This design was run with modified .lib files in place of the original ASAP7 PDK's. Gate delays, capacitances and power were changed (see the excerpt below), so these are not the results of the original ASAP7. The PDK's .lef, .gds and wire RC files are unchanged.

File: src/rtl/blockstacker_pkg.sv
// Shared constants and types for the block-stacker game datapath.
// Screen geometry, block size, erase colour and the plotter state encoding.
package blockstacker_pkg;

  localparam int SCREEN_W = 160;
  localparam int SCREEN_H = 120;
  localparam int BLOCK_W  = 4;
  localparam int BLOCK_H  = 4;

  localparam logic [2:0] COLOUR_ERASE = 3'b000;

  // Counter widths: px spans up to 7*BLOCK_W-1, py spans BLOCK_H-1.
  localparam int PX_W = 5;
  localparam int PY_W = 2;

  typedef enum logic [1:0] {
    IDLE = 2'd0,
    DRAW = 2'd1,
    DONE = 2'd2
  } plotter_state_t;

endpackage

File: src/rtl/block_plotter_pixel_scan.sv
// Nested pixel counter for one block row: px runs across len*BLOCK_W columns,
// py steps down BLOCK_H rows; last flags the final pixel of the row.
module pixel_scan
  import blockstacker_pkg::*;
(
  input  logic            clk,
  input  logic            reset,
  input  logic            clear,
  input  logic            enable,
  input  logic [2:0]      len,
  output logic [PX_W-1:0] px,
  output logic [PY_W-1:0] py,
  output logic            last
);

  logic [PX_W-1:0] width_m1;
  logic            px_wrap;

  // len==0 never enables the counter, so the underflow here is harmless.
  assign width_m1 = PX_W'(int'(len) * BLOCK_W) - PX_W'(1);
  assign px_wrap  = (px == width_m1);
  assign last     = px_wrap && (py == PY_W'(BLOCK_H - 1));

  // NOTE: sequential state uses non-blocking assignments so every flop samples pre-edge values.
  always_ff @(posedge clk) begin
    if (!reset) begin
      px <= '0;
      py <= '0;
    end else if (clear) begin
      px <= '0;
      py <= '0;
    end else if (enable) begin
      if (px_wrap) begin
        px <= '0;
        py <= py + PY_W'(1);
      end else begin
        px <= px + PX_W'(1);
      end
    end
  end

endmodule

File: src/rtl/block_plotter.sv
// Streams one pixel per clock of a row of len blocks to the VGA adapter plot port,
// clipping anything that falls off the 160x120 screen.
module block_plotter
  import blockstacker_pkg::*;
(
  input  logic       clk,
  input  logic       reset,
  input  logic       start,
  input  logic [7:0] x_in,
  input  logic [6:0] y_in,
  input  logic [2:0] colour_in,
  input  logic [2:0] len_in,
  output logic       busy,
  output logic       done,
  output logic [7:0] vga_x,
  output logic [6:0] vga_y,
  output logic [2:0] vga_colour,
  output logic       plot
);

  plotter_state_t  state;
  logic [7:0]      x0;
  logic [6:0]      y0;
  logic [2:0]      colour_q;
  logic [2:0]      len_q;

  logic [PX_W-1:0] px;
  logic [PY_W-1:0] py;
  logic            last;
  logic            accept;
  logic            drawing;

  logic [8:0]      sum_x;
  logic [7:0]      sum_y;
  logic            on_screen;

  assign accept  = (state == IDLE) && start;
  assign drawing = (state == DRAW);

  pixel_scan u_scan (
    .clk    (clk),
    .reset  (reset),
    .clear  (accept),
    .enable (drawing),
    .len    (len_q),
    .px     (px),
    .py     (py),
    .last   (last)
  );

  // Sums are kept one bit wider than the screen coordinates so off-screen pixels never wrap to x=0.
  assign sum_x     = {1'b0, x0} + 9'(px);
  assign sum_y     = {1'b0, y0} + 8'(py);
  assign on_screen = (sum_x < 9'(SCREEN_W)) && (sum_y < 8'(SCREEN_H));

  always_ff @(posedge clk) begin
    if (!reset) begin
      state    <= IDLE;
      x0       <= '0;
      y0       <= '0;
      colour_q <= COLOUR_ERASE;
      len_q    <= '0;
    end else begin
      case (state)
        IDLE: if (start) begin
          x0       <= x_in;
          y0       <= y_in;
          colour_q <= colour_in;
          len_q    <= len_in;
          state    <= (len_in == 3'd0) ? DONE : DRAW;
        end
        DRAW: if (last) state <= DONE;
        DONE: state <= IDLE;
        default: state <= IDLE;
      endcase
    end
  end

  // Output stage lags the state by one edge, so busy/plot line up with the pixel they describe.
  always_ff @(posedge clk) begin
    if (!reset) begin
      busy       <= 1'b0;
      done       <= 1'b0;
      plot       <= 1'b0;
      vga_x      <= '0;
      vga_y      <= '0;
      vga_colour <= COLOUR_ERASE;
    end else begin
      busy <= drawing;
      done <= (state == DONE);
      plot <= drawing && on_screen;
      if (drawing) begin
        vga_x      <= sum_x[7:0];
        vga_y      <= sum_y[6:0];
        vga_colour <= colour_q;
      end
    end
  end

endmodule

File: config.mk
export PLATFORM = asap7
export DESIGN_NAME = block_plotter
export DESIGN_NICKNAME = d
export VERILOG_FILES = /design/src/rtl/blockstacker_pkg.sv /design/src/rtl/block_plotter_pixel_scan.sv /design/src/rtl/block_plotter.sv
export SDC_FILE = /design/constraint.sdc
export NUM_CORES = 1
export LEC_CHECK = 0
export ABC_AREA = 1
export BUFFER_PORTS_ARGS = -buffer_cell BUFx2_ASAP7_75t_R
export CORE_UTILIZATION = 59
export CORNER = TC
export CTS_BUF_LIST = BUFx8_ASAP7_75t_R
export DETAILED_ROUTE_END_ITERATION = 8
export HOLD_SLACK_MARGIN = 8.0
export PLACE_DENSITY = 0.92
export SETUP_SLACK_MARGIN = 10.0
export SLEW_MARGIN = 30
export SYNTH_ARGS = -nofsm -noshare
export SYNTH_HDL_FRONTEND = slang
export SYNTH_SLANG_ARGS = --single-unit
export TC_NLDM_LIB_FILES = /design/modified/asap7sc7p5t_AO_RVT_TT_nldm_211120.lib /design/modified/asap7sc7p5t_INVBUF_RVT_TT_nldm_220122.lib /design/modified/asap7sc7p5t_OA_RVT_TT_nldm_211120.lib /design/modified/asap7sc7p5t_SIMPLE_RVT_TT_nldm_211120.lib /design/modified/asap7sc7p5t_SEQ_RVT_TT_nldm_220123.lib
File: constraint.sdc
# times in ps, capacitances in fF
create_clock -name clk -period 230 [get_ports clk]
set_input_delay 46 -clock clk [delete_from_list [all_inputs] [get_ports clk]]
set_output_delay 46 -clock clk [all_outputs]
set_load 2 [all_outputs]
File: asap7_excerpts/config.mk
# From asap7/config.mk (excerpt)
# A value set with ?= is a default, which the design's own settings replace.
export DONT_USE_CELLS          = *x1p*_ASAP7* *xp*_ASAP7*
export DONT_USE_CELLS          += SDF* ICG*
export IO_PLACER_H             ?= M4
export IO_PLACER_V             ?= M5
export MIN_ROUTING_LAYER       ?= M2
export MIN_CLK_ROUTING_LAYER   ?= M4
export MAX_ROUTING_LAYER       ?= M7
File: asap7_excerpts/tech.lef
# From asap7/lef/asap7_tech_1x_201209.lef (excerpt)
LAYER M2
  TYPE ROUTING ;
  DIRECTION HORIZONTAL ;
  WIDTH 0.018 ;
  PITCH 0.045 0.036 ;
END M2
LAYER M3
  TYPE ROUTING ;
  DIRECTION VERTICAL ;
  PITCH 0.036 ;
  WIDTH 0.018 ;
END M3
LAYER M4
  TYPE ROUTING ;
  DIRECTION HORIZONTAL ;
  PITCH 0.048 ;
  WIDTH 0.024 ;
END M4
LAYER M5
  TYPE ROUTING ;
  DIRECTION VERTICAL ;
  PITCH 0.048 ;
  WIDTH 0.024 ;
END M5
LAYER M6
  TYPE ROUTING ;
  DIRECTION HORIZONTAL ;
  PITCH 0.064 ;
  WIDTH 0.032 ;
END M6
LAYER M7
  TYPE ROUTING ;
  DIRECTION VERTICAL ;
  PITCH 0.064 ;
  WIDTH 0.032 ;
  TYPE ROUTING ;
  DIRECTION VERTICAL ;
END M7
# From asap7/lef/asap7sc7p5t_28_R_1x_220121a.lef (excerpt)
SITE asap7sc7p5t
  CLASS CORE ;
  SIZE 0.054 BY 0.270 ;
END asap7sc7p5t
File: asap7_excerpts/setRC.tcl
# From asap7/setRC.tcl (excerpt)
# Resistance in kohm and capacitance in fF, per um of wire. Final timing uses extracted values instead.
set_layer_rc -layer M2 -resistance 4.62311E-02 -capacitance 1.84542E-01
set_layer_rc -layer M3 -resistance 3.63251E-02 -capacitance 1.53955E-01
set_layer_rc -layer M4 -resistance 2.03083E-02 -capacitance 1.89434E-01
set_layer_rc -layer M5 -resistance 1.93005E-02 -capacitance 1.71593E-01
set_layer_rc -layer M6 -resistance 1.18619E-02 -capacitance 1.76146E-01
set_layer_rc -layer M7 -resistance 1.25311E-02 -capacitance 1.47030E-01
set_wire_rc -signal -resistance 3.23151E-02 -capacitance 1.73323E-01
set_wire_rc -clock -resistance 5.13971E-02 -capacitance 1.44549E-01
File: asap7_excerpts/modified/cells.lib
/* modified .lib (not the original values) */
/* An excerpt, not the whole library; the values are the modified ones that the flow read. It holds,
   for a selection of cell families, the type with the most instances after synthesis of the first
   run. Some cells of the worst setup path after synthesis of the first run are included. Some of
   that path's arcs have their delay table, with only the index points near the path's slews and
   loads. Where several tables fit an arc's edges, the slowest sets its delay; tables that set no
   delay on this path are left out. The other tables are samples, cut to their first index points.
   All files have the units and conditions of the first. Everything else is left out. */
/* /design/modified/asap7sc7p5t_AO_RVT_TT_nldm_211120.lib (modified) */
library (asap7sc7p5t_AO_RVT_TT_nldm_211120) {
  delay_model : table_lookup;
  capacitive_load_unit (1,ff);
  leakage_power_unit : "1pW";
  time_unit : "1ps";
  voltage_unit : "1V";
  nom_voltage : 0.7;
  lu_table_template (delay_template_7x7_x1) {
    variable_1 : input_net_transition;
    variable_2 : total_output_net_capacitance;
  }
  cell (AOI21x1_ASAP7_75t_R) {
    area : 0.11664;
    leakage_power () {
      value : 97.7584;
    }
    pin (Y) {
      direction : output;
      function : "(!A1 * !B) + (!A2 * !B)";
      timing () {
        related_pin : "A1";
        timing_sense : negative_unate;
        timing_type : combinational;
        cell_rise (delay_template_7x7_x1) {
          index_1 ("5, 10, 20");
          index_2 ("0.36, 0.72");
          values ( \
            "7.40159, 8.78578", \
            "8.53137, 9.90243", \
            "10.2171, 11.8676" \
          );
        }
      }
    }
    pin (A1) {
      direction : input;
      capacitance : 1.49078;
    }
    pin (A2) {
      direction : input;
      capacitance : 1.29081;
    }
    pin (B) {
      direction : input;
      capacitance : 1.52006;
    }
  }
}
/* /design/modified/asap7sc7p5t_INVBUF_RVT_TT_nldm_220122.lib (modified) */
library (asap7sc7p5t_INVBUF_RVT_TT_nldm_211120) {
  lu_table_template (delay_template_7x7_x1) {
    variable_1 : input_net_transition;
    variable_2 : total_output_net_capacitance;
  }
  cell (BUFx2_ASAP7_75t_R) {
    area : 0.0729;
    leakage_power () {
      value : 109.141;
    }
    pin (Y) {
      direction : output;
      function : "A";
      timing () {
        related_pin : "A";
        timing_sense : positive_unate;
        timing_type : combinational;
        cell_rise (delay_template_7x7_x1) {
          index_1 ("5, 10, 20");
          index_2 ("2.88, 5.76, 11.52, 23.04");
          values ( \
            "20.2898, 26.2761, 37.7367, 60.3632", \
            "22.0011, 28.0971, 39.4895, 62.091", \
            "25.2599, 31.2197, 42.6095, 65.2577" \
          );
        }
      }
    }
    pin (A) {
      direction : input;
      capacitance : 0.780047;
    }
  }
  cell (INVx1_ASAP7_75t_R) {
    area : 0.04374;
    leakage_power () {
      value : 62.4137;
    }
    pin (Y) {
      direction : output;
      function : "!A";
      timing () {
        related_pin : "A";
        timing_sense : negative_unate;
        timing_type : combinational;
        cell_rise (delay_template_7x7_x1) {
          index_1 ("5, 10, 20");
          index_2 ("0.72, 1.44");
          values ( \
            "6.14736, 8.75871", \
            "7.74243, 10.3382", \
            "10.3179, 13.5891" \
          );
        }
      }
    }
    pin (A) {
      direction : input;
      capacitance : 0.94849;
    }
  }
}
/* /design/modified/asap7sc7p5t_OA_RVT_TT_nldm_211120.lib (modified) */
library (asap7sc7p5t_OA_RVT_TT_nldm_211120) {
  lu_table_template (delay_template_7x7_x1) {
    variable_1 : input_net_transition;
    variable_2 : total_output_net_capacitance;
  }
  power_lut_template (power_template_7x7_x1) {
    variable_1 : input_transition_time;
    variable_2 : total_output_net_capacitance;
  }
  cell (OA21x2_ASAP7_75t_R) {
    area : 0.10206;
    leakage_power () {
      value : 170.709;
    }
    pin (Y) {
      direction : output;
      function : "(A1 * B) + (A2 * B)";
      timing () {
        related_pin : "A1";
        timing_sense : positive_unate;
        timing_type : combinational;
        cell_rise (delay_template_7x7_x1) {
          index_1 ("5, 10, 20");
          index_2 ("1.44, 2.88");
          values ( \
            "18.9314, 22.2414", \
            "20.2964, 23.6042", \
            "23.2675, 26.5251" \
          );
        }
      }
      internal_power () {
        related_pin : "B";
        when : "(!A1 * A2)";
        rise_power (power_template_7x7_x1) {
          index_1 ("5, 10");
          index_2 ("1.44, 2.88");
          values ( \
            "0.209391, 0.21951", \
            "0.204927, 0.214741" \
          );
        }
      }
    }
    pin (A1) {
      direction : input;
      capacitance : 0.826479;
    }
    pin (A2) {
      direction : input;
      capacitance : 0.871488;
    }
    pin (B) {
      direction : input;
      capacitance : 0.853254;
    }
  }
}
/* /design/modified/asap7sc7p5t_SIMPLE_RVT_TT_nldm_211120.lib (modified) */
library (asap7sc7p5t_SIMPLE_RVT_TT_nldm_211120) {
  lu_table_template (delay_template_7x7_x1) {
    variable_1 : input_net_transition;
    variable_2 : total_output_net_capacitance;
  }
  power_lut_template (power_template_7x7_x1) {
    variable_1 : input_transition_time;
    variable_2 : total_output_net_capacitance;
  }
  cell (AND3x1_ASAP7_75t_R) {
    area : 0.08748;
    leakage_power () {
      value : 81.6156;
    }
    pin (Y) {
      direction : output;
      function : "(A * B * C)";
      timing () {
        related_pin : "A";
        timing_sense : positive_unate;
        timing_type : combinational;
        cell_rise (delay_template_7x7_x1) {
          index_1 ("5, 10, 20");
          index_2 ("0.72, 1.44, 2.88");
          values ( \
            "15.3322, 17.9799, 22.5079", \
            "16.2393, 18.9201, 23.3961", \
            "18.2456, 20.8493, 25.3694" \
          );
        }
      }
    }
    pin (A) {
      direction : input;
      capacitance : 0.731296;
    }
    pin (B) {
      direction : input;
      capacitance : 0.685739;
    }
    pin (C) {
      direction : input;
      capacitance : 0.68484;
    }
  }
  cell (FAx1_ASAP7_75t_R) {
    area : 0.20412;
    leakage_power () {
      value : 152.776;
    }
    pin (CON) {
      direction : output;
      function : "(!A * !B) + (!A * !CI) + (!B * !CI)";
      timing () {
        related_pin : "CI";
        timing_sense : negative_unate;
        timing_type : combinational;
        when : "(!A * B)";
        cell_rise (delay_template_7x7_x1) {
          index_1 ("5, 10, 20");
          index_2 ("1.44, 2.88, 5.76");
          values ( \
            "18.7563, 27.5505, 44.9705", \
            "19.9258, 28.7272, 46.3106", \
            "22.3168, 31.1062, 48.6586" \
          );
        }
      }
    }
    pin (SN) {
      direction : output;
      function : "(A * B * !CI) + (A * !B * CI) + (!A * B * CI) + (!A * !B * !CI)";
    }
    pin (A) {
      direction : input;
      capacitance : 2.21062;
    }
    pin (B) {
      direction : input;
      capacitance : 2.41602;
    }
    pin (CI) {
      direction : input;
      capacitance : 1.8083;
    }
  }
  cell (NAND2x1_ASAP7_75t_R) {
    area : 0.08748;
    leakage_power () {
      value : 72.9884;
    }
    pin (Y) {
      direction : output;
      function : "(!A) + (!B)";
      timing () {
        related_pin : "B";
        timing_sense : negative_unate;
        timing_type : combinational;
        cell_rise (delay_template_7x7_x1) {
          index_1 ("5, 10, 20");
          index_2 ("0.72, 1.44, 2.88");
          values ( \
            "4.63045, 6.31543, 9.53926", \
            "5.5891, 7.24273, 10.4733", \
            "7.31962, 9.22895, 12.4583" \
          );
        }
      }
      internal_power () {
        related_pin : "B";
        rise_power (power_template_7x7_x1) {
          index_1 ("5, 10, 20");
          index_2 ("0.72, 1.44, 2.88");
          values ( \
            "0.279209, 0.290316, 0.299311", \
            "0.268224, 0.276926, 0.286992", \
            "0.257358, 0.263979, 0.274009" \
          );
        }
      }
    }
    pin (A) {
      direction : input;
      capacitance : 1.17832;
    }
    pin (B) {
      direction : input;
      capacitance : 1.17849;
    }
  }
  cell (NOR2x1_ASAP7_75t_R) {
    area : 0.08748;
    leakage_power () {
      value : 87.8072;
    }
    pin (Y) {
      direction : output;
      function : "(!A * !B)";
      timing () {
        related_pin : "B";
        timing_sense : negative_unate;
        timing_type : combinational;
        cell_fall (delay_template_7x7_x1) {
          index_1 ("5, 10, 20, 40, 80");
          index_2 ("1.44, 2.88");
          values ( \
            "6.75505, 10", \
            "7.84836, 11.1825", \
            "10.0872, 13.5096", \
            "13.3106, 17.8189", \
            "17.6531, 23.871" \
          );
        }
      }
    }
    pin (A) {
      direction : input;
      capacitance : 1.39189;
    }
    pin (B) {
      direction : input;
      capacitance : 1.41388;
    }
  }
  cell (OR3x1_ASAP7_75t_R) {
    area : 0.08748;
    leakage_power () {
      value : 99.7744;
    }
    pin (Y) {
      direction : output;
      function : "(A) + (B) + (C)";
      timing () {
        related_pin : "A";
        timing_sense : positive_unate;
        timing_type : combinational;
        cell_rise (delay_template_7x7_x1) {
          index_1 ("5, 10");
          index_2 ("0.72, 1.44, 2.88");
          values ( \
            "12.1073, 14.8921, 20.1844", \
            "13.6322, 16.4118, 21.7124" \
          );
        }
      }
    }
    pin (A) {
      direction : input;
      capacitance : 0.656575;
    }
    pin (B) {
      direction : input;
      capacitance : 0.613899;
    }
    pin (C) {
      direction : input;
      capacitance : 0.614216;
    }
  }
  cell (XOR2x2_ASAP7_75t_R) {
    area : 0.16038;
    leakage_power () {
      value : 270.403;
    }
    pin (Y) {
      direction : output;
      function : "(A * !B) + (!A * B)";
      timing () {
        related_pin : "A";
        timing_sense : negative_unate;
        timing_type : combinational;
        when : "B";
        cell_rise (delay_template_7x7_x1) {
          index_1 ("10, 20");
          index_2 ("1.44, 2.88, 5.76");
          values ( \
            "34.1361, 37.979, 44.5657", \
            "37.4246, 41.2266, 47.802" \
          );
        }
      }
    }
    pin (A) {
      direction : input;
      capacitance : 1.105;
    }
    pin (B) {
      direction : input;
      capacitance : 1.16644;
    }
  }
}
/* /design/modified/asap7sc7p5t_SEQ_RVT_TT_nldm_220123.lib (modified) */
library (asap7sc7p5t_SEQ_RVT_TT_nldm_220123) {
  lu_table_template (delay_template_7x7) {
    variable_1 : input_net_transition;
    variable_2 : total_output_net_capacitance;
  }
  power_lut_template (passive_power_template_7x1) {
    variable_1 : input_transition_time;
  }
  cell (DFFHQNx1_ASAP7_75t_R) {
    area : 0.2916;
    leakage_power () {
      value : 202.169;
    }
    pin (QN) {
      direction : output;
      function : "IQN";
      timing () {
        related_pin : "CLK";
        timing_sense : non_unate;
        timing_type : rising_edge;
        cell_rise (delay_template_7x7) {
          index_1 ("5, 10");
          index_2 ("0.72, 1.44");
          values ( \
            "38.915, 42.9596", \
            "40.3474, 44.3965" \
          );
        }
      }
    }
    pin (CLK) {
      direction : input;
      capacitance : 0.621904;
      internal_power () {
        when : "(!D * !QN)";
        fall_power (passive_power_template_7x1) {
          index_1 ("5, 10");
          values ( \
            "0.677128, 0.673078" \
          );
        }
      }
    }
    pin (D) {
      direction : input;
      capacitance : 0.732057;
    }
    ff (IQN,IQNN) {
      clocked_on : "CLK";
      next_state : "!D";
    }
  }
}
(results with the modified .lib)
Word level (Yosys, flattened, before mapping)
Cells that the tools add are included.
{"block": "totals", "in_bits": 24, "elab_cells": 42, "out_inout_bits": 21, "reg_bits": 51}
{"block": "classes", "n_eq_ne": 6, "n_reduce_logical": 10, "n_addsub": 5, "bitwise_logic": 1, "muxes": 5, "order_cmp": 2}
{"cell": "8-bit by 5-bit adder with 9-bit output", "n": 1}
{"cell": "9-bit by 8-bit < comparator with 1-bit output, second input constant", "n": 1}
{"cell": "7-bit by 2-bit adder with 8-bit output", "n": 1}
{"cell": "8-bit by 7-bit < comparator with 1-bit output, second input constant", "n": 1}
{"cell": "2-bit 2-to-1 mux", "n": 3}
{"cell": "2-bit AND reduction", "n": 3}
{"cell": "5-bit by 1-bit adder with 5-bit output, second input constant", "n": 1}
{"cell": "5-bit equality test", "n": 1}
{"cell": "5-bit 2-to-1 mux", "n": 1}
{"cell": "5-bit by 2-bit subtractor with 5-bit output, second input constant", "n": 1}
{"cell": "2-bit equality test, second input constant", "n": 2}
{"cell": "1-bit logical AND", "n": 4}
{"cell": "2-bit inequality test, second input constant", "n": 2}
{"cell": "2-bit one-hot mux with 2 select lines", "n": 1}
{"cell": "3-bit logical NOT", "n": 1}
{"cell": "2-bit by 1-bit adder with 2-bit output, second input constant", "n": 1}
{"cell": "2-bit by 1-bit equality test with 1-bit output, second input constant", "n": 1}
{"cell": "2-bit logical NOT", "n": 1}
{"cell": "2-bit OR reduction", "n": 1}
{"cell": "1-bit inverter", "n": 1}

Longest topological paths before layout
Gate-level depths: netlist of the first run.
{"block": "logic_depth", "ltp_word": 5, "depth_mapped": 12, "mapped_depth_nobuf": 12}

By module
Synthesis of the first run repeated with hierarchy kept, for this count alone.
{"block": "hier_totals", "cells_unflattened": 342, "area_unflattened_um2": 42.092}
{"mod": "block_plotter", "area_per_inst_um2": 34.219, "n_inst": 1, "cells_per_inst": 278}
{"mod": "pixel_scan", "area_per_inst_um2": 7.873, "n_inst": 1, "cells_per_inst": 64}

Worst setup path before layout of the first run
No wires, ideal clock.
{"block": "synth_timing", "path_type": "reg2reg", "start": "register u_scan.py[0]", "end": "register vga_y[5]", "arrival_ps": 207.0, "period_less_slack_ps": 222.2, "n_path_buf": 1, "path_stages_with_launch": 9, "setup_slack_ps": 7.8, "required_ps": 214.8, "cell_sequence": "DFFHQNx1 -> BUFx2 -> NOR2x1 -> FAx1 -> NOR2x1 -> NAND2x1 -> NOR2x1 -> XOR2x2 -> OA21x2"}
{"block": "synth_between", "elab_chain_len": 1}
{"element": "start, declared", "line_no": "block_plotter_pixel_scan.sv:12", "source": "output logic [PY_W-1:0] py,"}
{"element": "start signal, assigned", "line_no": "block_plotter_pixel_scan.sv:35", "source": "py <= py + PY_W'(1);"}
{"element": "7-bit by 2-bit adder with 8-bit output", "line_no": "block_plotter.sv:53", "source": "assign sum_y = {1'b0, y0} + 8'(py);"}
{"element": "end signal, assigned", "line_no": "block_plotter.sv:94", "source": "vga_y <= sum_y[6:0];"}
{"element": "end, declared", "line_no": "block_plotter.sv:16", "source": "output logic [6:0] vga_y,"}
No other way between the ends.
A chain may end at the register's enable or synchronous reset.

Worst setup path after layout of the first run
{"block": "layout_timing", "start": "register u_scan.px[0]", "end": "register plot"}
{"block": "layout_between", "elab_chain_len": 4}
{"element": "start, declared", "line_no": "block_plotter_pixel_scan.sv:11", "source": "output logic [PX_W-1:0] px,"}
{"element": "start signal, assigned", "line_no": "block_plotter_pixel_scan.sv:37", "source": "px <= px + PX_W'(1);"}
{"element": "8-bit by 5-bit adder with 9-bit output", "line_no": "block_plotter.sv:52", "source": "assign sum_x = {1'b0, x0} + 9'(px);"}
{"element": "9-bit by 8-bit < comparator with 1-bit output", "line_no": "block_plotter.sv:54", "source": "assign on_screen = (sum_x < 9'(SCREEN_W)) && (sum_y < 8'(SCREEN_H));"}
{"element": "1-bit logical AND", "line_no": "block_plotter.sv:54"}
{"element": "1-bit logical AND", "line_no": "block_plotter.sv:91", "source": "plot <= drawing && on_screen;"}
{"element": "end signal, assigned", "line_no": "block_plotter.sv:91"}
{"element": "end, declared", "line_no": "block_plotter.sv:18", "source": "output logic plot"}
No other way between the ends.

The excerpt's cells in the synthesized netlist of the first run
{"lib_cell": "NAND2x1", "n": 61, "area_um2": 5.336}
{"lib_cell": "OA21x2", "n": 54, "area_um2": 5.511}
{"lib_cell": "DFFHQNx1", "n": 51, "area_um2": 14.872}
{"lib_cell": "INVx1", "n": 51, "area_um2": 2.231}
{"lib_cell": "NOR2x1", "n": 16, "area_um2": 1.400}
{"lib_cell": "XOR2x2", "n": 12, "area_um2": 1.925}
{"lib_cell": "AOI21x1", "n": 7, "area_um2": 0.816}
{"lib_cell": "AND3x1", "n": 7, "area_um2": 0.612}
{"lib_cell": "BUFx2", "n": 5, "area_um2": 0.364}
{"lib_cell": "OR3x1", "n": 3, "area_um2": 0.262}
{"lib_cell": "FAx1", "n": 2, "area_um2": 0.408}
{"lib_cell": "other types (17)", "n": 52, "area_um2": 6.678}
{"lib_cell": "all cells", "n": 321, "area_um2": 40.416}

Worst setup path after synthesis of the first run, arc by arc
No wires, ideal clock.
{"block": "synth_launch", "path_type": "reg2reg", "launch_clk_at_ps": 0.0}
{"lib_cell": "DFFHQNx1", "pins": "CLK to QN", "edges": "rise to rise", "input_slew_ps": 0.0, "fanout": 1, "output_load_fF": 0.78, "cell_delay_ps": 37.8, "out_arrival_ps": 37.8}
{"lib_cell": "BUFx2", "pins": "A to Y", "edges": "rise to rise", "input_slew_ps": 15.3, "fanout": 6, "output_load_fF": 7.68, "cell_delay_ps": 33.6, "out_arrival_ps": 71.4}
{"lib_cell": "NOR2x1", "pins": "B to Y", "edges": "rise to fall", "input_slew_ps": 36.8, "fanout": 1, "output_load_fF": 1.81, "cell_delay_ps": 13.9, "out_arrival_ps": 85.3}
{"lib_cell": "FAx1", "pins": "CI to CON", "edges": "fall to rise", "input_slew_ps": 15.8, "fanout": 2, "output_load_fF": 2.58, "cell_delay_ps": 28.3, "out_arrival_ps": 113.6}
{"lib_cell": "NOR2x1", "pins": "B to Y", "edges": "rise to fall", "input_slew_ps": 49.8, "fanout": 2, "output_load_fF": 2.28, "cell_delay_ps": 17.3, "out_arrival_ps": 130.8}
{"lib_cell": "NAND2x1", "pins": "B to Y", "edges": "fall to rise", "input_slew_ps": 18.5, "fanout": 2, "output_load_fF": 2.42, "cell_delay_ps": 11.1, "out_arrival_ps": 142.0}
{"lib_cell": "NOR2x1", "pins": "B to Y", "edges": "rise to fall", "input_slew_ps": 16.3, "fanout": 2, "output_load_fF": 2.28, "cell_delay_ps": 11.3, "out_arrival_ps": 153.2}
{"lib_cell": "XOR2x2", "pins": "A to Y", "edges": "fall to rise", "input_slew_ps": 17.6, "fanout": 1, "output_load_fF": 0.82, "cell_delay_ps": 35.0, "out_arrival_ps": 188.2}
{"lib_cell": "OA21x2", "pins": "A1 to Y", "edges": "rise to rise", "input_slew_ps": 10.5, "fanout": 1, "output_load_fF": 0.73, "cell_delay_ps": 18.8, "out_arrival_ps": 207.0}
{"block": "synth_path_end", "arrival_ps": 207.0, "required_ps": 214.8, "setup_slack_ps": 7.8}

(results with the modified .lib)
==> qor.yml, run 1 <==
setup_path:
  r2r-end: "plot"
  crit_path_top_delay_cell: "DFFHQNx1_ASAP7_75t_R"
  crit_path_max_incr_delay_ps: 50
  worst_r2r_path_depth: 12
  worst_setup_path_startpoint: "u_scan.px[0]"
  worstSetupStartpointType: "flip-flop"
  timing.rr.start: "u_scan.px[0]"
  crit_end: "plot"
  worst-endpoint-arrival_ps: 256
  critical_path.cell_chain: "INVx1 > NAND2x1 > INVx1 > FAx1 > INVx1 > NAND3x1 > INVx1 > NAND2x1 > NAND3x1 > NAND2x1 > NAND2x1 > AOI21x1"
  worst_path_dominant_cell_family: "simple AND/OR/NAND/NOR gates"
  crit_type: "flip-flop to flip-flop"
  worst_path_depth: 12
  cp_data_required_time_ps: 271
  reg_to_reg_setup_timing_slack_ps: 15
  crit_fanout: 3
  cp.buffers_inverters: 4
  crit_path_end_kind: "flip-flop"
final_layout:
  postLayoutCellArea_sq_um: 46.3
  multi_input_comb_area_sq_um: 21.6
  finish.net_count: 396
  drive_gt1_share_pct: 41.0
  most_common_cell_after_layout_fill_and_taps_aside: "NAND2x1_ASAP7_75t_R"
  antenna-diode-count: 0
  layout.cells.most_common_list: "NAND2x1_ASAP7_75t_R (61), OA21x2_ASAP7_75t_R (54), INVx1_ASAP7_75t_R (52)"
  area.sequential_sq_um: 14.9
  fillers: 339
  flow.area_growth_from_synthesis_pct: 14.6
grt:
  grt_pass1_vias: 2566
  groute.usage.overall_pct: 8.08
  globalRoutem2Util_pct: 17.6
  grt.m4_usage_pct: 2.02
  global_route.usage.m3_pct: 17.1
  grt_remaining_overflow: 0
  grt_start_max_net_pins: 28
  first_pass_grt_wire_length_microns: 1130
  grt_busiest_layer: "M2"
outcome:
  outcome: "finished clean"
synthesis:
  synth_area_sq_um: 40.4
  synthesis.instances: 321
  netlist-cell-type-count: 28
  synth-async-reset-ratio_pct: 0
  yosys_most_used_dff: "DFFHQNx1_ASAP7_75t_R"
  syn-num-nets: 347
  synth-seq-cells: 51
  syn-mean-instance-area_sq_um: 0.126
  synth.yosys.seq_area_share_pct: 36.8
  synthesis.yosys.warnings: 1
place:
  port_buffers: 44
  hpwlAfterDp_microns: 508
  place_congestion: 0.506
  placement.cell_area_sq_um: 44.9
clock_network:
  post_cts_resized: 0
  clk-insertion-delay-late_ps: 52
  clock_tree_from_tritoncts: "done"
  clock_sinks: 51
  post_cts_hold_buffer_count: 0
  cts.clk_slew.worst_paths_ps: 21
  cts.htree.levels: 2
  cts_buffer_depth: 2
  clock_tree.root_cell: "BUFx8_ASAP7_75t_R"
  postCtsSetupBuffers: 0
  cts_inserted_buffers: 5
worst_hold_path:
  worst_hold_path_class: "primary input to flip-flop"
floorplanning:
  fp-row-count: 30
  chipHeight_microns: 10.3
  die_x_microns: 10.3
  fp.coreArea_sq_um: 66.5
  initial_cell_density_of_the_core_pct: 60.8
  io_pins: 45
  die-area_sq_um: 106
routing:
  detail_route.drc_violations: 0
  vias: 2716
  wl_per_cell_microns: 1.59
  detail-route-antenna-nets: 0
  detail_route.iter0.violations: 57
  detailedRoute.firstPassIterationCount: 3
  route.final.wire_length_microns: 684
  post_drt_via_cell_ratio: 6.30
sta:
  max_slew_margin_vs_limit_pct: 71.8
  rsz0062_at_grt: "false"
  maxSlewViolCount: 0
  finalSetupViolations: 0
  tightest_slew_ps: 90.1
  timing_hold_violations_final: 0
  final_tns_setup_ps: 0
  max_freq_mhz: 4650
  period_minus_slack_ps: 215
  fin_skew_ps: 3.12
  fin_crit_sh_pct: 93.4
run:
  cap_violations: 0
pwr:
  power_w: 0.000824
  vdd.ir_drop.worst_uv: 6190
  pwr_density_cell_nw_per_um2: 17800
  p_leak_nw: 37.2
-- logic make-up after synthesis --
kind of cell	count (synthesis)	synth area share, %
XOR/XNOR	16	6.49
AND/OR/NAND/NOR	108	26.4
adder cells (fa/ha/maj)	2	1.01
flip-flops	51	36.8
AO/OA/AOI/OAI	76	19.6
buffers and inverters	68	9.78
-- layer usage --
metal / part of all wire [%] / wire (microns)
M6: 0 / 0
M7: 0 / 0
M3: 51 / 352
M5: 3.5 / 24
M2: 38 / 258
M4: 7.0 / 48
-- report_power, final --
part           switching (W)  internal [W]
sequential         0.0000213      0.000351
combinational       0.000102      0.000102
clock               0.000110      0.000137
total               0.000234      0.000590
-- worst reg2reg max path: stages (launching register included) --
cell	delay, ps
DFFHQNx1_ASAP7_75t_R	50
INVx1_ASAP7_75t_R	17
NAND2x1_ASAP7_75t_R	12
INVx1_ASAP7_75t_R	12
FAx1_ASAP7_75t_R	20
INVx1_ASAP7_75t_R	18
NAND3x1_ASAP7_75t_R	19
INVx1_ASAP7_75t_R	14
NAND2x1_ASAP7_75t_R	9
NAND3x1_ASAP7_75t_R	7
NAND2x1_ASAP7_75t_R	10
NAND2x1_ASAP7_75t_R	7
AOI21x1_ASAP7_75t_R	10
-- metrics by stage --
stage,worst slack (ps),util [%],instances,hold WS (ps)
2_1_floorplan,10.5,-,321,50.2
3_3_place_gp,22.4,67.5,420,52.7
3_5_place_dp,15.2,67.5,420,54.1
4_1_cts,16.8,69.3,428,16.9
5_1_grt,10.2,69.7,431,16.0
6_report,15.1,69.7,431,17.0
-- how the worst min path moves through the flow --
stage            startpoint          end  cells past startpoint
2_1_floorplan      state[0]         done                      1
3_3_place_gp       state[0]         done                      1
3_5_place_dp       state[0]         done                      1
4_1_cts        colour_in[0]  colour_q[0]                      2
5_1_grt        colour_in[0]  colour_q[0]                      2
6_report            x_in[6]        x0[6]                      2
-- layout make-up --
type / instances / share of cell area [%]
tap: 60 / 3.78
clock buffer: 6 / 2.27
timing repair buffer: 55 / 9.38
multi-input combinational: 202 / 46.6
inverter: 55 / 5.60
sequential: 51 / 32.1
clock inverter: 2 / 0.283
-- flip-flops by register name, indices dropped and copies added, names as in the netlist --
name	count
len_q	3
u_scan.px	5
vga_x	8
colour_q	3
u_scan.py	2
x0	8
state	2
vga_colour	3
busy	1
plot	1
done	1
vga_y	7
y0	7
-- cell usage after synthesis, types with 2 or more instances --
cell type	instances	share of area [%]
XOR2x1_ASAP7_75t_R	2	0.87
OA21x2_ASAP7_75t_R	54	14
NOR2x1_ASAP7_75t_R	16	3.5
AND3x1_ASAP7_75t_R	7	1.5
BUFx6f_ASAP7_75t_R	4	1.4
INVx1_ASAP7_75t_R	51	5.5
NAND2x2_ASAP7_75t_R	4	1.4
AO21x1_ASAP7_75t_R	6	1.3
NAND2x1_ASAP7_75t_R	61	13
XNOR2x1_ASAP7_75t_R	2	0.87
XOR2x2_ASAP7_75t_R	12	4.8
BUFx2_ASAP7_75t_R	5	0.90
AND2x2_ASAP7_75t_R	4	0.87
OR3x1_ASAP7_75t_R	3	0.65
NAND3x1_ASAP7_75t_R	9	3.6
AOI21x1_ASAP7_75t_R	7	2.0
BUFx4f_ASAP7_75t_R	2	0.58
FAx1_ASAP7_75t_R	2	1.0
AND4x2_ASAP7_75t_R	2	0.58
INVx2_ASAP7_75t_R	2	0.29
OA211x2_ASAP7_75t_R	8	2.3
BUFx3_ASAP7_75t_R	2	0.43
DFFHQNx1_ASAP7_75t_R	51	37
(Power assumes the default switching activity.)
==> run 2: changes to the inputs <==
--- a/config.mk
+++ b/config.mk
@@ -7,12 +7,12 @@
 export LEC_CHECK = 0
 export ABC_AREA = 1
 export BUFFER_PORTS_ARGS = -buffer_cell BUFx2_ASAP7_75t_R
-export CORE_UTILIZATION = 59
+export CORE_UTILIZATION = 50
 export CORNER = TC
 export CTS_BUF_LIST = BUFx8_ASAP7_75t_R
 export DETAILED_ROUTE_END_ITERATION = 8
 export HOLD_SLACK_MARGIN = 8.0
-export PLACE_DENSITY = 0.92
+export PLACE_DENSITY = 0.73
 export SETUP_SLACK_MARGIN = 10.0
 export SLEW_MARGIN = 30
 export SYNTH_ARGS = -nofsm -noshare
(results with the modified .lib)
==> qor.yml, run 2 (same netlist as run 1, synthesis figures left out) <==
routing:
  post_drt_via_cell_ratio: 5.91  # -6.2%
  detailedRoute.firstPassIterationCount: 2  # -1
  detail-route-antenna-nets: 0  # unchanged
  m4WireLength_microns: 50  # +4.2%
  wl_per_cell_microns: 1.54  # -3.2%
  route.final.wire_length_microns: 668  # -2.3%
  vias: 2571  # -5.3%
  detail_route.drc_violations: 0  # unchanged
  detail_route.iter0.violations: 28  # -51%
  routedLengthm2_microns: 261  # +1.2%
  m3_wirelength_microns: 331  # -6.0%
run:
  cap_violations: 0  # unchanged
sta:
  whs_ps: 15.6  # -1.34 ps
  fin_crit_sh_pct: 92.1  # -1.3 points
  finalSetupViolations: 0  # unchanged
  tightest_slew_ps: 89.4  # -0.748 ps
  rsz0062_at_grt: "false"
  timing_hold_violations_final: 0  # unchanged
  max_freq_mhz: 4720  # +1.4%
  final_tns_setup_ps: 0  # unchanged
  maxSlewViolCount: 0  # unchanged
  period_minus_slack_ps: 212  # -3.03 ps
  fin_skew_ps: 5.27  # +2.15 ps
  max_slew_margin_vs_limit_pct: 72.1  # +0.23 points
setup_path:
  crit_fanout: 2  # -1
  crit_path_top_delay_cell: "DFFHQNx1_ASAP7_75t_R"
  worstSetupStartpointType: "flip-flop"
  timing.rr.start: "u_scan.py[1]"
  crit_path_end_kind: "flip-flop"
  crit_type: "flip-flop to flip-flop"
  r2r-end: "vga_y[6]"
  reg_to_reg_setup_timing_slack_ps: 18  # +3 ps
  worst-endpoint-arrival_ps: 261  # +4 ps
  worst_r2r_path_depth: 8  # -4
  cp_data_required_time_ps: 279  # +7 ps
  crit_path_max_incr_delay_ps: 55  # +5 ps
  critical_path.cell_chain: "INVx2 > FAx1 > NOR2x1 > NAND2x1 > NOR2x1 > NAND2x1 > XOR2x2 > OA21x2"
floorplanning:
  die-area_sq_um: 121  # +14%
  die_x_microns: 11.0  # +6.9%
  fp-row-count: 33  # +10%
  initial_cell_density_of_the_core_pct: 50.6  # -10 points
  fp.coreArea_sq_um: 79.9  # +20%
  io_pins: 45  # unchanged
  chipHeight_microns: 11.0  # +6.9%
pwr:
  power_w: 0.000827  # +0.30%
  p_leak_nw: 36.9  # -0.71%
  pwr_density_cell_nw_per_um2: 17800  # +0.33%
  vdd.ir_drop.worst_uv: 5330  # -14%
grt:
  grt_start_max_net_pins: 28  # unchanged
  groute.usage.overall_pct: 7.01  # -1.1 points
  grt_remaining_overflow: 0  # unchanged
  grt_pass1_vias: 2557  # -0.35%
  first_pass_grt_wire_length_microns: 1100  # -2.3%
clock_network:
  cts_buffer_depth: 2  # unchanged
  clock_sinks: 51  # unchanged
  clk-insertion-delay-late_ps: 54  # +3 ps
  cts.clk_slew.worst_paths_ps: 22  # about the same
  clock_tree.root_cell: "BUFx8_ASAP7_75t_R"
  post_cts_resized: 0  # unchanged
  clock_tree_from_tritoncts: "done"
  cts.htree.levels: 2  # unchanged
  postCtsSetupBuffers: 0  # unchanged
  cts_inserted_buffers: 5  # unchanged
  post_cts_hold_buffer_count: 0  # unchanged
final_layout:
  drive_gt1_share_pct: 41.2  # +0.22 points
  fin_util_pct: 58.0  # -12 points
  largest_registers: "vga_x (8), x0 (8)"
  finish.net_count: 394  # -0.51%
  postLayoutCellArea_sq_um: 46.3  # about the same
  most_common_cell_after_layout_fill_and_taps_aside: "NAND2x1_ASAP7_75t_R"
  antenna-diode-count: 0  # unchanged
  flow.area_growth_from_synthesis_pct: 14.6  # about the same
  layout.cells.most_common_list: "NAND2x1_ASAP7_75t_R (61), OA21x2_ASAP7_75t_R (54), DFFHQNx1_ASAP7_75t_R (51)"
place:
  hpwlAfterDp_microns: 514  # +1.2%
  place_congestion: 0.535  # +5.7%
  placement.cell_area_sq_um: 45.1  # +0.45%
  port_buffers: 44  # unchanged
outcome:
  outcome: "finished clean"
worst_hold_path:
  hp-start: "x_in[3]"
  worstHoldPathCells: 2  # unchanged
  worst_hold_path_class: "primary input to flip-flop"
  worst_hold_path.endpoint: "x0[3]"
==> run 2: report_power, final <==
group	leakage [nW]	switching [W]	internal, W	total [W]
clock	1.36	0.000115	0.000139	0.000254
sequential	10.1	0.0000211	0.000351	0.000372
combinational	25.5	0.000101	0.0000998	0.000201
==> run 2: per-layer routing <==
metal / GRT usage (%) / part of all wire, %
M7: 0 / 0
M6: 0 / 0
M5: 2.40 / 3.7
M4: 2.31 / 7.5
M3: 14.8 / 50
M2: 14.5 / 39
==> run 2: cell type report <==
| type | instances | area [sq um] |
|---|---|---|
| multi-input combinational | 202 | 21.6 |
| sequential | 51 | 14.9 |
| clock inverter | 2 | 0.160 |
| tap | 66 | 1.92 |
| timing repair buffer | 53 | 4.11 |
| clock buffer | 6 | 1.05 |
| fill | 435 | 33.5 |
| inverter | 55 | 2.61 |
==> run 2: per-stage QoR <==
stage,std cells,worst slack [ps]
CTS,435,15.8
floorplan,321,10.5
global route,435,10.1
detailed placement,427,18.0
finish,435,18.1
global placement,427,21.8
==> run 2: worst max path at each step <==
stage,startpoint,endpoint,slack [ps],depth (start not counted)
floorplan,u_scan.px[0],plot,11,12
global placement,u_scan.px[0],plot,22,12
detailed placement,u_scan.py[1],vga_y[6],18,8
CTS,u_scan.py[1],vga_y[6],16,8
global route,u_scan.px[0],plot,10,12
finish,u_scan.py[1],vga_y[6],18,8
==> run 2: critical path: cells and delay by family (launching register included) <==
kind | cells | cell delay [ps]
buf+inv | 1 | 16
compound gates | 1 | 21
flops | 1 | 55
simple gates | 4 | 53
xor+xnor | 1 | 29
fa+ha+maj | 1 | 32
